==> config.mk <==
export PLATFORM = ihp-sg13g2
export DESIGN_NAME = otter_ctrl_fsm
export DESIGN_NICKNAME = d
export VERILOG_FILES = /design/src/rtl/otter_pkg.sv /design/src/rtl/otter_irq_arbiter.sv /design/src/rtl/otter_ctrl_fsm.sv
export SDC_FILE = /design/constraint.sdc
export NUM_CORES = 1
export LEC_CHECK = 0
export ABC_CLOCK_PERIOD_IN_PS = 2200
export BUFFER_PORTS_ARGS = -buffer_cell sg13g2_buf_2
export CORE_AREA = 18 18 81 84
export CTS_CLUSTER_DIAMETER = 30
export DETAILED_ROUTE_END_ITERATION = 8
export DIE_AREA = 0 0 99 102
export GPL_ROUTABILITY_DRIVEN = 0
export GPL_TIMING_DRIVEN = 0
export SYNTH_ARGS = -nofsm -noshare
export SYNTH_HDL_FRONTEND = slang
export SYNTH_HIERARCHICAL = 1
export SYNTH_SLANG_ARGS = --single-unit
==> constraint.sdc <==
create_clock -name CLK -period 2.2 [get_ports CLK]
set_input_delay 0.11 -clock CLK [delete_from_list [all_inputs] [get_ports CLK]]
set_output_delay 0.11 -clock CLK [all_outputs]
set_load 0.05 [all_outputs]
==> src/rtl/otter_pkg.sv <==
`default_nettype none
// ============================================================================
// Module   : otter_pkg
// Purpose  : Shared types for the Otter RV32I control path. Holds the
//            RV32I base opcode encodings and the multicycle sequencer state
//            encoding, used by both the decoder and otter_ctrl_fsm.
// Ports    : none (package)
// Revision : 1.0 - initial release
// ============================================================================
package otter_pkg;

   // RV32I base opcodes (ir[6:0])
   typedef enum logic [6:0] {
      LUI    = 7'b0110111,
      AUIPC  = 7'b0010111,
      JAL    = 7'b1101111,
      JALR   = 7'b1100111,
      LOAD   = 7'b0000011,
      OP_IMM = 7'b0010011,
      BRANCH = 7'b1100011,
      STORE  = 7'b0100011,
      RTYPE  = 7'b0110011,
      SYS    = 7'b1110011
   } opcode_t;

   // Sequencer states
   typedef enum logic [2:0] {
      ST_INIT   = 3'd0,
      ST_FETCH  = 3'd1,
      ST_EXEC   = 3'd2,
      ST_WB     = 3'd3,
      ST_INTRPT = 3'd4
   } ctrl_state_t;

endpackage
`default_nettype wire

==> src/rtl/otter_irq_arbiter.sv <==
`default_nettype none
// ============================================================================
// Module   : otter_irq_arbiter
// Purpose  : Edge-latched, fixed-priority interrupt arbiter. Rising edges on
//            irq[i] set pending[i]; ack[i] clears it (a new edge in the same
//            cycle wins). Lowest pending index has the highest priority.
// Ports    : CLK, RST        - clock, async active-high reset
//            irq             - synchronous request lines
//            ack             - one-hot acknowledge of the serviced channel
//            any_pending     - at least one channel pending
//            grant_onehot    - lowest-index pending channel, one-hot
//            grant_id        - index of that channel
// Revision : 1.0 - initial release
// ============================================================================
module otter_irq_arbiter #(
   parameter int NUM_IRQ  = 4,
   parameter int IRQ_ID_W = (NUM_IRQ > 1) ? $clog2(NUM_IRQ) : 1
) (
   input  logic                CLK,
   input  logic                RST,
   input  logic [NUM_IRQ-1:0]  irq,
   input  logic [NUM_IRQ-1:0]  ack,
   output logic                any_pending,
   output logic [NUM_IRQ-1:0]  grant_onehot,
   output logic [IRQ_ID_W-1:0] grant_id
);

   logic [NUM_IRQ-1:0] irq_q;
   logic [NUM_IRQ-1:0] pending;
   logic [NUM_IRQ-1:0] rise;

   assign rise = irq & ~irq_q;

   // Set is OR-ed in after the clear so a fresh edge survives its own ack.
   always_ff @(posedge CLK or posedge RST) begin
      if (RST) begin
         irq_q   <= '0;
         pending <= '0;
      end else begin
         irq_q   <= irq;
         pending <= (pending & ~ack) | rise;
      end
   end

   assign any_pending = |pending;

   // Scan from the top down so the lowest pending index is the last writer.
   always_comb begin
      grant_onehot = '0;
      grant_id     = '0;
      for (int i = NUM_IRQ - 1; i >= 0; i--) begin
         if (pending[i]) begin
            grant_onehot    = '0;
            grant_onehot[i] = 1'b1;
            grant_id        = IRQ_ID_W'(i);
         end
      end
   end

endmodule
`default_nettype wire

==> src/rtl/otter_ctrl_fsm.sv <==
`default_nettype none
// ============================================================================
// Module   : otter_ctrl_fsm
// Purpose  : Multicycle control sequencer for the Otter RV32I core. Sequences
//            fetch / execute / writeback, stalls on mem_ready and enters an
//            interrupt cycle between instructions when enabled and pending.
// Ports    : CLK, RST            - clock, async active-high reset
//            opcode, func3       - fields of the current instruction
//            irq, irq_en         - interrupt lines and global enable
//            mem_ready           - memory completes the access this cycle
//            rst_out             - reset strobe to PC / register file
//            pc_we, rf_we, csr_we- architectural write enables
//            mem_rden1           - instruction read
//            mem_rden2, mem_we2  - data read / write
//            int_taken           - interrupt entry cycle
//            mret_exec           - mret retiring
//            illegal_op          - unrecognised instruction retiring as NOP
//            irq_ack, irq_id     - serviced channel (one-hot / index)
// Revision : 1.0 - initial release
// ============================================================================
module otter_ctrl_fsm
   import otter_pkg::*;
#(
   parameter int NUM_IRQ  = 4,
   parameter int IRQ_ID_W = (NUM_IRQ > 1) ? $clog2(NUM_IRQ) : 1
) (
   input  logic                CLK,
   input  logic                RST,
   input  logic [6:0]          opcode,
   input  logic [2:0]          func3,
   input  logic [NUM_IRQ-1:0]  irq,
   input  logic                irq_en,
   input  logic                mem_ready,
   output logic                rst_out,
   output logic                pc_we,
   output logic                rf_we,
   output logic                csr_we,
   output logic                mem_rden1,
   output logic                mem_rden2,
   output logic                mem_we2,
   output logic                int_taken,
   output logic                mret_exec,
   output logic                illegal_op,
   output logic [NUM_IRQ-1:0]  irq_ack,
   output logic [IRQ_ID_W-1:0] irq_id
);

   ctrl_state_t          state;
   ctrl_state_t          after_retire;
   opcode_t              op;
   logic                 retire;
   logic                 any_pending;
   logic [NUM_IRQ-1:0]   grant_onehot;
   logic [IRQ_ID_W-1:0]  grant_id;

   assign op = opcode_t'(opcode);

   otter_irq_arbiter #(
      .NUM_IRQ  (NUM_IRQ),
      .IRQ_ID_W (IRQ_ID_W)
   ) u_arb (
      .CLK          (CLK),
      .RST          (RST),
      .irq          (irq),
      .ack          (irq_ack),
      .any_pending  (any_pending),
      .grant_onehot (grant_onehot),
      .grant_id     (grant_id)
   );

   // Interrupt decision is taken in the retiring cycle only.
   assign after_retire = (irq_en && any_pending) ? ST_INTRPT : ST_FETCH;

   always_comb begin
      rst_out    = 1'b0;
      pc_we      = 1'b0;
      rf_we      = 1'b0;
      csr_we     = 1'b0;
      mem_rden1  = 1'b0;
      mem_rden2  = 1'b0;
      mem_we2    = 1'b0;
      int_taken  = 1'b0;
      mret_exec  = 1'b0;
      illegal_op = 1'b0;
      irq_ack    = '0;
      irq_id     = '0;
      retire     = 1'b0;
      case (state)
         ST_INIT:  rst_out   = 1'b1;
         ST_FETCH: mem_rden1 = 1'b1;
         ST_EXEC: begin
            case (op)
               LOAD: mem_rden2 = 1'b1;
               STORE: begin
                  mem_we2 = 1'b1;
                  if (mem_ready) begin
                     pc_we  = 1'b1;
                     retire = 1'b1;
                  end
               end
               BRANCH: begin
                  pc_we  = 1'b1;
                  retire = 1'b1;
               end
               LUI, AUIPC, JAL, JALR, OP_IMM, RTYPE: begin
                  pc_we  = 1'b1;
                  rf_we  = 1'b1;
                  retire = 1'b1;
               end
               SYS: begin
                  pc_we  = 1'b1;
                  retire = 1'b1;
                  case (func3)
                     3'b000: mret_exec = 1'b1;
                     3'b001: begin
                        rf_we  = 1'b1;
                        csr_we = 1'b1;
                     end
                     default: illegal_op = 1'b1;
                  endcase
               end
               default: begin
                  pc_we      = 1'b1;
                  illegal_op = 1'b1;
                  retire     = 1'b1;
               end
            endcase
         end
         ST_WB: begin
            mem_rden2 = 1'b1;
            if (mem_ready) begin
               rf_we  = 1'b1;
               pc_we  = 1'b1;
               retire = 1'b1;
            end
         end
         ST_INTRPT: begin
            int_taken = 1'b1;
            pc_we     = 1'b1;
            irq_ack   = grant_onehot;
            irq_id    = grant_id;
         end
         default: ;
      endcase
   end

   always_ff @(posedge CLK or posedge RST) begin
      if (RST) begin
         state <= ST_INIT;
      end else begin
         case (state)
            ST_INIT:   state <= ST_FETCH;
            ST_FETCH:  if (mem_ready) state <= ST_EXEC;
            ST_EXEC: begin
               if (op == LOAD) state <= ST_WB;
               else if (retire) state <= after_retire;
            end
            ST_WB:     if (retire) state <= after_retire;
            ST_INTRPT: state <= ST_FETCH;
            default:   state <= ST_INIT;
         endcase
      end
   end

endmodule
`default_nettype wire

==> impl_metrics.ini, run 1 <==
[global_routing]
grt-ovfl-total = 0
antenna_found_initial = 0
grt_max_degree = 9
grt_pass1_vias = 777
grt_pass1_wl_um = 4670
track_usage_pct = 4.20

[min_path]
min_from = irq[1]
hold_path_depth = 1
worstHoldEndpoint = u_arb/irq_q[1]
hold_path.class = primary input to register

[layout]
multi_input_area_um2 = 693
nets = 153
drive_above_1_share_pct = 31.3
antennaDiodeCount = 0
layout_common_cells = buf_2 (36), dfrbpq_1 (11)
syn_to_final_growth_pct = 26.6
regArea_um2 = 539
fillers = 270
layout_commonest_cell = buf_2

[route]
vias = 712
detail-route-antenna-nets = 0
drt_iter0_markers = 40
firstDrtPassIters = 4
post_drt_wl_per_cell_um = 21.8
wl_um = 2930
routed_via_density = 5.31
drc = 0

[run]
drv_cap = 0

[synth]
syn_area_per_cell_um2 = 13.7
synth_xor_xnor_area_share_pct = 0
synth_top_area_share_pct = 41.4
synth_comb_area_leader = simple AND/OR/NAND/NOR gates
synth_top_area_cell = dfrbpq_1
yosysWarningCount = 4
synth_seq_cells = 11
ys_seq_area_share_pct = 41.4
synthSimpleGateAreaFrac_pct = 40.7
netlist_area_um2 = 1300
synth.area.top_cells = dfrbpq_1 (41%), and2_1 (7.0%), o21ai_1 (7.0%)
postSynthCellCount = 95
synth.area.mux_share_pct = 0
yosys.cell_types.count = 23
syn_nets = 113
synth_compound_area_share_pct = 12.5

[floorplan]
dieArea_um2 = 10100
initial_utilization_pct = 32.5
die_w_um = 99
core-area_um2 = 4010
rows = 17
tap_cells = 0
die_y_um = 102
io_pins = 34

[worst_setup_path]
worstReg2RegStart = state[0]
crit_arrival_ns = 1.24
worst_setup_path_start_kind = register
reg2reg_depth = 5
cp_slowest_cell = dfrbpq_1
r2r_end = state[1]
critPathMaxFanout = 8
cp_cell_sequence = nand2b_2 -> buf_1 -> nor2_1 -> and4_1 -> nand2_1 -> o21ai_1 -> buf_2
required_ns = 2.09
ff2ff_setup_slack_ns = 1.24
worstSetupPathType = register to output port
worstSetupEndpointType = output port
worst_path_largest_cell_delay_ns = 0.23

[placed_design]
io_buffers = 33
hpwl_um = 2460

[outcome]
status = finished clean

[clock_network]
cts-buffers-inserted = 3
cts_sinks = 11
cts_tree = done
cts-root-buf = buf_2
cts_resized = 0
clk_latency_ns = 0.17
clk_path_buf_depth = 2
postCtsSetupRepairBufs = 0
clkSlewWorstSetupHoldPaths_ns = 0.07
cts-hold-fix-buffers = 0
cts_htree_levels = 1

[sta]
drv_fanout = 0
finalHoldViolCount = 0
fin_worst_skew_ns = 0.0104
rsz0062_at_grt = no
max_freq_mhz = 739
report.final.slew_viol_count = 0
slew_headroom_pct = 89.0
worst_pin_slew_ns = 0.276
period_share_pct = 61.5
finalSetupViolCount = 0
post-route-min-period_ns = 1.35
fin_setup_tns_ns = 0

[power]
leakage_nw = 152
total_power_mw = 0.653
irDropWorstVdd_mv = 3.38
p_per_area_nw_per_um2 = 396
-- flip-flops by register name (all words and copies together), names as in the netlist --
| name | cells |
|---|---|
| u_arb/pending | 4 |
| u_arb/irq_q | 4 |
| state | 3 |
-- metrics by stage --
step | utilization, % | setup slack, ns | area, µm² | hold WS (ns) | std cells
floorplan | - | 0.962 | 1300 | 0.142 | 95
global placement | 40.0 | 1.10 | 1600 | 0.208 | 128
detailed placement | 40.3 | 1.03 | 1620 | 0.210 | 130
CTS | 41.1 | 0.834 | 1650 | 0.0214 | 134
global route | 41.1 | 0.687 | 1650 | 0.00383 | 134
finish | 41.1 | 0.847 | 1650 | 0.0281 | 134
-- report_power, final --
group          switching [mW]  internal [mW]  total (mW)
clock network          0.0401         0.0286      0.0689
logic                   0.171         0.0934       0.264
registers              0.0240          0.296       0.320
total                   0.235          0.418       0.653
-- synth_stat cells (all sizes together) --
| cell type | n |
|---|---|
| a21oi | 4 |
| a221oi | 1 |
| a22oi | 2 |
| and2 | 10 |
| and4 | 1 |
| buf | 3 |
| dfrbpq | 11 |
| inv | 9 |
| nand2 | 7 |
| nand2b | 9 |
| nand3b | 1 |
| nor2 | 10 |
| nor2b | 5 |
| nor3 | 5 |
| nor4 | 4 |
| o21ai | 10 |
| or2 | 2 |
| or4 | 1 |
-- critical path: cells and delay by family (launching register included) --
kind | cells | cell delay, ns
and+or+nand+nor | 4 | 0.49
AOI/OAI and AO/OA | 1 | 0.05
buffers and inverters | 2 | 0.32
DFF | 1 | 0.23
-- cell type report --
class	count	share of cell area (%)
buffer	3	1.32
sequential	11	32.7
inverter	9	2.97
clock buffer	3	1.65
timing repair buffer	35	19.0
multi-input combinational	72	42.0
clock inverter	1	0.330
-- how the worst max path moves through the flow --
stage	cells past startpoint	to	startpoint
2_1_floorplan	4	mem_we2	opcode[6]
4_1_cts	7	rf_we	state[2]
3_5_place_dp	7	rf_we	state[2]
3_3_place_gp	6	rf_we	state[2]
5_1_grt	7	rf_we	state[2]
6_report	7	rf_we	state[2]
-- cells by family (layout without fill, tap and decap cells) --
| group | count (synthesis) | after routing |
|---|---|---|
| and+or+nand+nor | 55 | 55 |
| AOI/OAI and AO/OA | 17 | 17 |
| DFF | 11 | 11 |
| buffers and inverters | 12 | 51 |
-- layer usage --
layer	part of all wire (%)	global-route usage [%]	wire [µm]	vias up
Metal1	-	-	-	401
Metal2	53	10.2	1540	307
Metal3	47	6.95	1360	4
Metal4	0.68	0	20	0
Metal5	0	0	0	-
Note: power is estimated with default switching activity, not from simulation.
==> inputs of run 2 (changes only) <==
Settings changed: ABC_CLOCK_PERIOD_IN_PS 2200 to 1100.
Clock period 2.2 ns to 1.1 ns, I/O delays scaled along.
==> impl_metrics.ini, run 2 (same netlist as run 1, synthesis figures left out) <==
[worst_setup_path]
ff2ff_setup_slack_ns = 0.21
critPathMaxFanout = 8
worst_setup_path_start_kind = register
crit_arrival_ns = 1.01
worstSetupPathType = register to output port
worstSetupEndpointType = output port
worstReg2RegStart = state[0]
r2r_end = state[1]
reg2reg_depth = 5
required_ns = 1.04

[sta]
post-route-min-period_ns = 1.06
worst_pin_slew_ns = 0.293
slew_headroom_pct = 88.3
finalHoldViolCount = 0
drv_fanout = 0
report.final.slew_viol_count = 0
finalSetupViolCount = 0
period_share_pct = 96.6
holdWs_ns = 0.104
rsz0062_at_grt = yes
fin_worst_skew_ns = 0.00355
max_freq_mhz = 941
finalWorstSetupSlack_ns = 0.0378
fin_setup_tns_ns = 0

[floorplan]
initial_utilization_pct = 32.5
io_pins = 34
die_w_um = 99
core-area_um2 = 4010
tap_cells = 0
dieArea_um2 = 10100
die_y_um = 102
rows = 17

[power]
irDropWorstVdd_mv = 5.60
leakage_nw = 142
p_per_area_nw_per_um2 = 759

[layout]
antennaDiodeCount = 0
reg_top3 = u_arb/irq_q x4, u_arb/pending x4, state x3
syn_to_final_growth_pct = 43.3
drive_above_1_share_pct = 35.6
post-route-util_pct = 46.6
stdcell_count = 146
layout_common_cells = buf_2 (28), buf_1 (11), o21ai_1 (10), inv_1 (10)
layout_commonest_cell = buf_2
nets = 165

[run]
drv_cap = 0

[placed_design]
placed_cells = 130
hpwl_um = 2410
io_buffers = 33
place_ws_ns = -0.0570

[global_routing]
grt_pass1_wl_um = 4860
grt-busiest-layer = Metal2
metal4_usage_pct = 0.0940
grt_pass1_vias = 832
grt-ovfl-total = 0
antenna_found_initial = 0
grt_max_degree = 9
grt_util_metal3_pct = 6.91
groute.layer.metal2.usage_pct = 10.4
track_usage_pct = 4.27

[clock_network]
cts_sinks = 11
cts-buffers-inserted = 3
cts_htree_levels = 1
clk_path_buf_depth = 2
cts-root-buf = buf_2
cts_tree = done
clkSlewWorstSetupHoldPaths_ns = 0.07
clk_latency_ns = 0.17

[route]
drt_iter0_markers = 37
routed_via_density = 5.16
firstDrtPassIters = 4
vias = 753
wl_um = 3020
detail-route-antenna-nets = 0
post_drt_wl_per_cell_um = 20.7
drc = 0

[min_path]
hold_path.class = primary input to register
min_from = mem_ready
hold_path_depth = 3
worstHoldEndpoint = state[1]

[outcome]
status = finished clean
==> run 2: cell types whose count changed in the layout (fill, tap and decap cells not counted), moves of 2 or more <==
cell,previous run,this run
dfrbpq_2,0,3
dlygate4sd3_1,0,4
buf_4,0,9
buf_2,36,28
buf_1,5,11
and2_1,10,8
dfrbpq_1,11,8
and2_2,0,2
==> run 2: area by class of cell <==
cell class / instances / area (µm²)
Fill cell: 267 / 2140
Multi-Input combinational cell: 72 / 715
Sequential cell: 11 / 544
Timing Repair Buffer: 48 / 512
Inverter: 9 / 49.0
Clock buffer: 3 / 27.2
Buffer: 2 / 14.5
Clock inverter: 1 / 5.44
==> run 2: what timing repair did <==
action / CTS / global route
setup endpoints to repair: 5 / 11
hold buffers: 4 / 0
setup buffers: 5 / 5
hold endpoints to repair: 4 / 0
resized for setup: 10 / 12
gates cloned: 0 / 0
pin swaps: 2 / 2
==> run 2: worst max-delay path: stages, from the launching register on <==
cell	delay (ns)
dfrbpq_2	0.22
buf_1	0.10
buf_4	0.10
nor3_1	0.11
a21oi_1	0.05
o21ai_1	0.11
buf_4	0.16
==> run 2: through the flow <==
step | total power [mW] | cell area (µm²)
after global routing | 1.50 | 1870
final | 1.42 | 1870
after global placement | 1.15 | 1610
after CTS | 1.41 | 1800
after detailed placement | 1.18 | 1630
after floorplan | 1.01 | 1310
==> run 2: report_power, final <==
part	internal, mW	switching, mW	total [mW]
registers	0.599	0.0419	0.641
clock network	0.0573	0.0845	0.142
logic	0.258	0.376	0.634
total	0.914	0.503	1.42
==> run 2: how the worst max path moves through the flow <==
stage | slack (ns) | endpoint | depth (start not counted) | startpoint
after floorplan | -0.02 | u_arb/pending[0] | 5 | state[1]
after global placement | 0.02 | rf_we | 6 | state[2]
after detailed placement | -0.06 | rf_we | 7 | state[2]
after CTS | -0.007 | rf_we | 7 | state[2]
after global routing | -0.04 | rf_we | 6 | state[2]
final | 0.04 | rf_we | 6 | state[0]
==> run 2: layer usage <==
| metal | vias to the layer above | wire length (µm) |
|---|---|---|
| Metal2 | 313 | 1630 |
| Metal1 | 426 | - |
| Metal5 | - | 0 |
| Metal4 | 0 | 46 |
| Metal3 | 14 | 1350 |
==> inputs of run 3 (changes only) <==
Settings changed: CORE_AREA 18 18 81 84 to 22 22 85 88, DIE_AREA 0 0 99 102 to 0 0 107 110.
==> impl_metrics.ini, run 3 (same netlist as run 1, synthesis figures left out) <==
[route]
wl_um = 3190
firstDrtPassIters = 4
drt_iter0_markers = 37
post_drt_wl_per_cell_um = 21.4
detail-route-antenna-nets = 0
routed_via_density = 5.47
drc = 0
vias = 815

[outcome]
violations = setup timing
status = finished, violations left

[sta]
drv_fanout = 0
worst_pin_slew_ns = 0.311
finalHoldViolCount = 0
fin_setup_tns_ns = -0.0276
finalSetupViolCount = 1
post-route-min-period_ns = 1.13
slew_headroom_pct = 87.6
fin_worst_skew_ns = 0.00379
report.final.slew_viol_count = 0
rsz0062_at_grt = yes
finalWorstSetupSlack_ns = -0.0276
max_freq_mhz = 887
period_share_pct = 103

[layout]
stdcell_count = 149
post-route-util_pct = 47.6
nets = 168
syn_to_final_growth_pct = 47.5
reg_top3 = u_arb/irq_q x4, u_arb/pending x4, state x3
layout_common_cells = buf_2 (32), buf_1 (12), o21ai_1 (10)
layout_commonest_cell = buf_2
fillers = 258
drive_above_1_share_pct = 36.2
antennaDiodeCount = 0

[power]
p_comb_share_pct = 48.0
p_per_area_nw_per_um2 = 780
irDropWorstVdd_mv = 5.03
p_int_mw = 0.982
swShare_pct = 34.5
clkPwrFrac_pct = 9.4
leakage_nw = 142
seqPwrFrac_pct = 42.6
net-switching-power_mw = 0.517

[clock_network]
cts-buffers-inserted = 3
cts-root-buf = buf_2
cts_sinks = 11
cts_htree_levels = 1
clk_latency_ns = 0.17
clkSlewWorstSetupHoldPaths_ns = 0.07
cts_tree = done
clk_path_buf_depth = 2

[run]
drv_cap = 0

[floorplan]
initial_utilization_pct = 32.2
io_pins = 34
die_y_um = 110
dieArea_um2 = 11800
tap_cells = 0
rows = 17
core-area_um2 = 4040
die_w_um = 107

[min_path]
worstHoldEndpoint = state[1]
hold_path_depth = 3
min_from = mem_ready
hold_path.class = primary input to register

[placed_design]
io_buffers = 33
hpwl_um = 2460
placed_cells = 130

[global_routing]
grt_pass1_vias = 796
grt_pass1_wl_um = 4720
grt_max_degree = 9
track_usage_pct = 3.69
grt-ovfl-total = 0
antenna_found_initial = 0

[worst_setup_path]
worstReg2RegStart = state[0]
worstSetupPathType = register to output port
ff2ff_setup_slack_ns = 0.21
r2r_end = state[1]
worst_setup_path_start_kind = register
critPathMaxFanout = 8
crit_arrival_ns = 1.07
required_ns = 1.04
worstSetupEndpointType = output port
reg2reg_depth = 5
[run 3: cell types whose count changed in the layout (fill, tap and decap cells not counted), sizes merged]
cell  previous run  this run
buf             49        52
[run 3: power groups by stage]
stage | sequential [mW] | combinational, mW | clock [mW]
after global routing | 0.644 | 0.769 | 0.160
final | 0.638 | 0.720 | 0.141
after detailed placement | 0.651 | 0.530 | 0
after CTS | 0.643 | 0.586 | 0.147
after global placement | 0.648 | 0.508 | 0
after floorplan | 0.634 | 0.378 | 0
[run 3: worst max-delay path by stage]
stage	from	endpoint	slack, ns	cells past startpoint
final	state[0]	rf_we	-0.03	6
after global routing	state[2]	rf_we	-0.10	7
after CTS	state[2]	rf_we	-0.009	7
after detailed placement	state[2]	rf_we	-0.05	7
after global placement	state[2]	rf_we	0.02	6
after floorplan	state[1]	u_arb/pending[0]	-0.02	5
[run 3: critical path, cell delays in order, from the launching register on]
cell and delay, ns:
dfrbpq_2 0.21, buf_1 0.09, buf_2 0.13, nor3_1 0.12, a21oi_1 0.07, o21ai_1 0.13
buf_4 0.16
[run 3: area by class of cell]
type / instances / area [µm²] / share of cell area [%]
plain buffers: 2 / 14.5 / 0.755
flip-flops and latches: 11 / 544 / 28.3
multi-input cells: 72 / 713 / 37.1
clock buffers: 3 / 27.2 / 1.42
repair buffers: 51 / 566 / 29.5
inverters: 9 / 50.8 / 2.64
clock inverters: 1 / 5.44 / 0.283
[run 3: per-stage QoR]
step                hold WS [ns]  total power [mW]  area, µm²  setup slack (ns)
floorplan                 0.0872              1.01       1310           -0.0154
global placement           0.153              1.16       1610            0.0199
detailed placement         0.152              1.18       1630           -0.0463
CTS                       0.0870              1.38       1770          -0.00947
global route               0.105              1.57       1920            -0.101
finish                    0.0934              1.50       1920           -0.0276
[run 3: what timing repair did]
| action | in CTS | in global routing |
|---|---|---|
| pin swaps | 2 | 2 |
| hold endpoints to repair | 4 | 0 |
| setup endpoints to repair | 5 | 10 |
| setup buffers | 1 | 11 |
| gates resized for setup | 10 | 13 |
| hold buffers | 4 | 0 |
[run 3: metal layers]
metal,track usage [%],part of all wire (%),routed length (µm),up-vias
Metal3,6.11,47,1500,22
Metal2,8.95,50,1600,363
Metal4,0,2.8,89,0
Metal5,0,0,0,-
Metal1,-,-,-,430
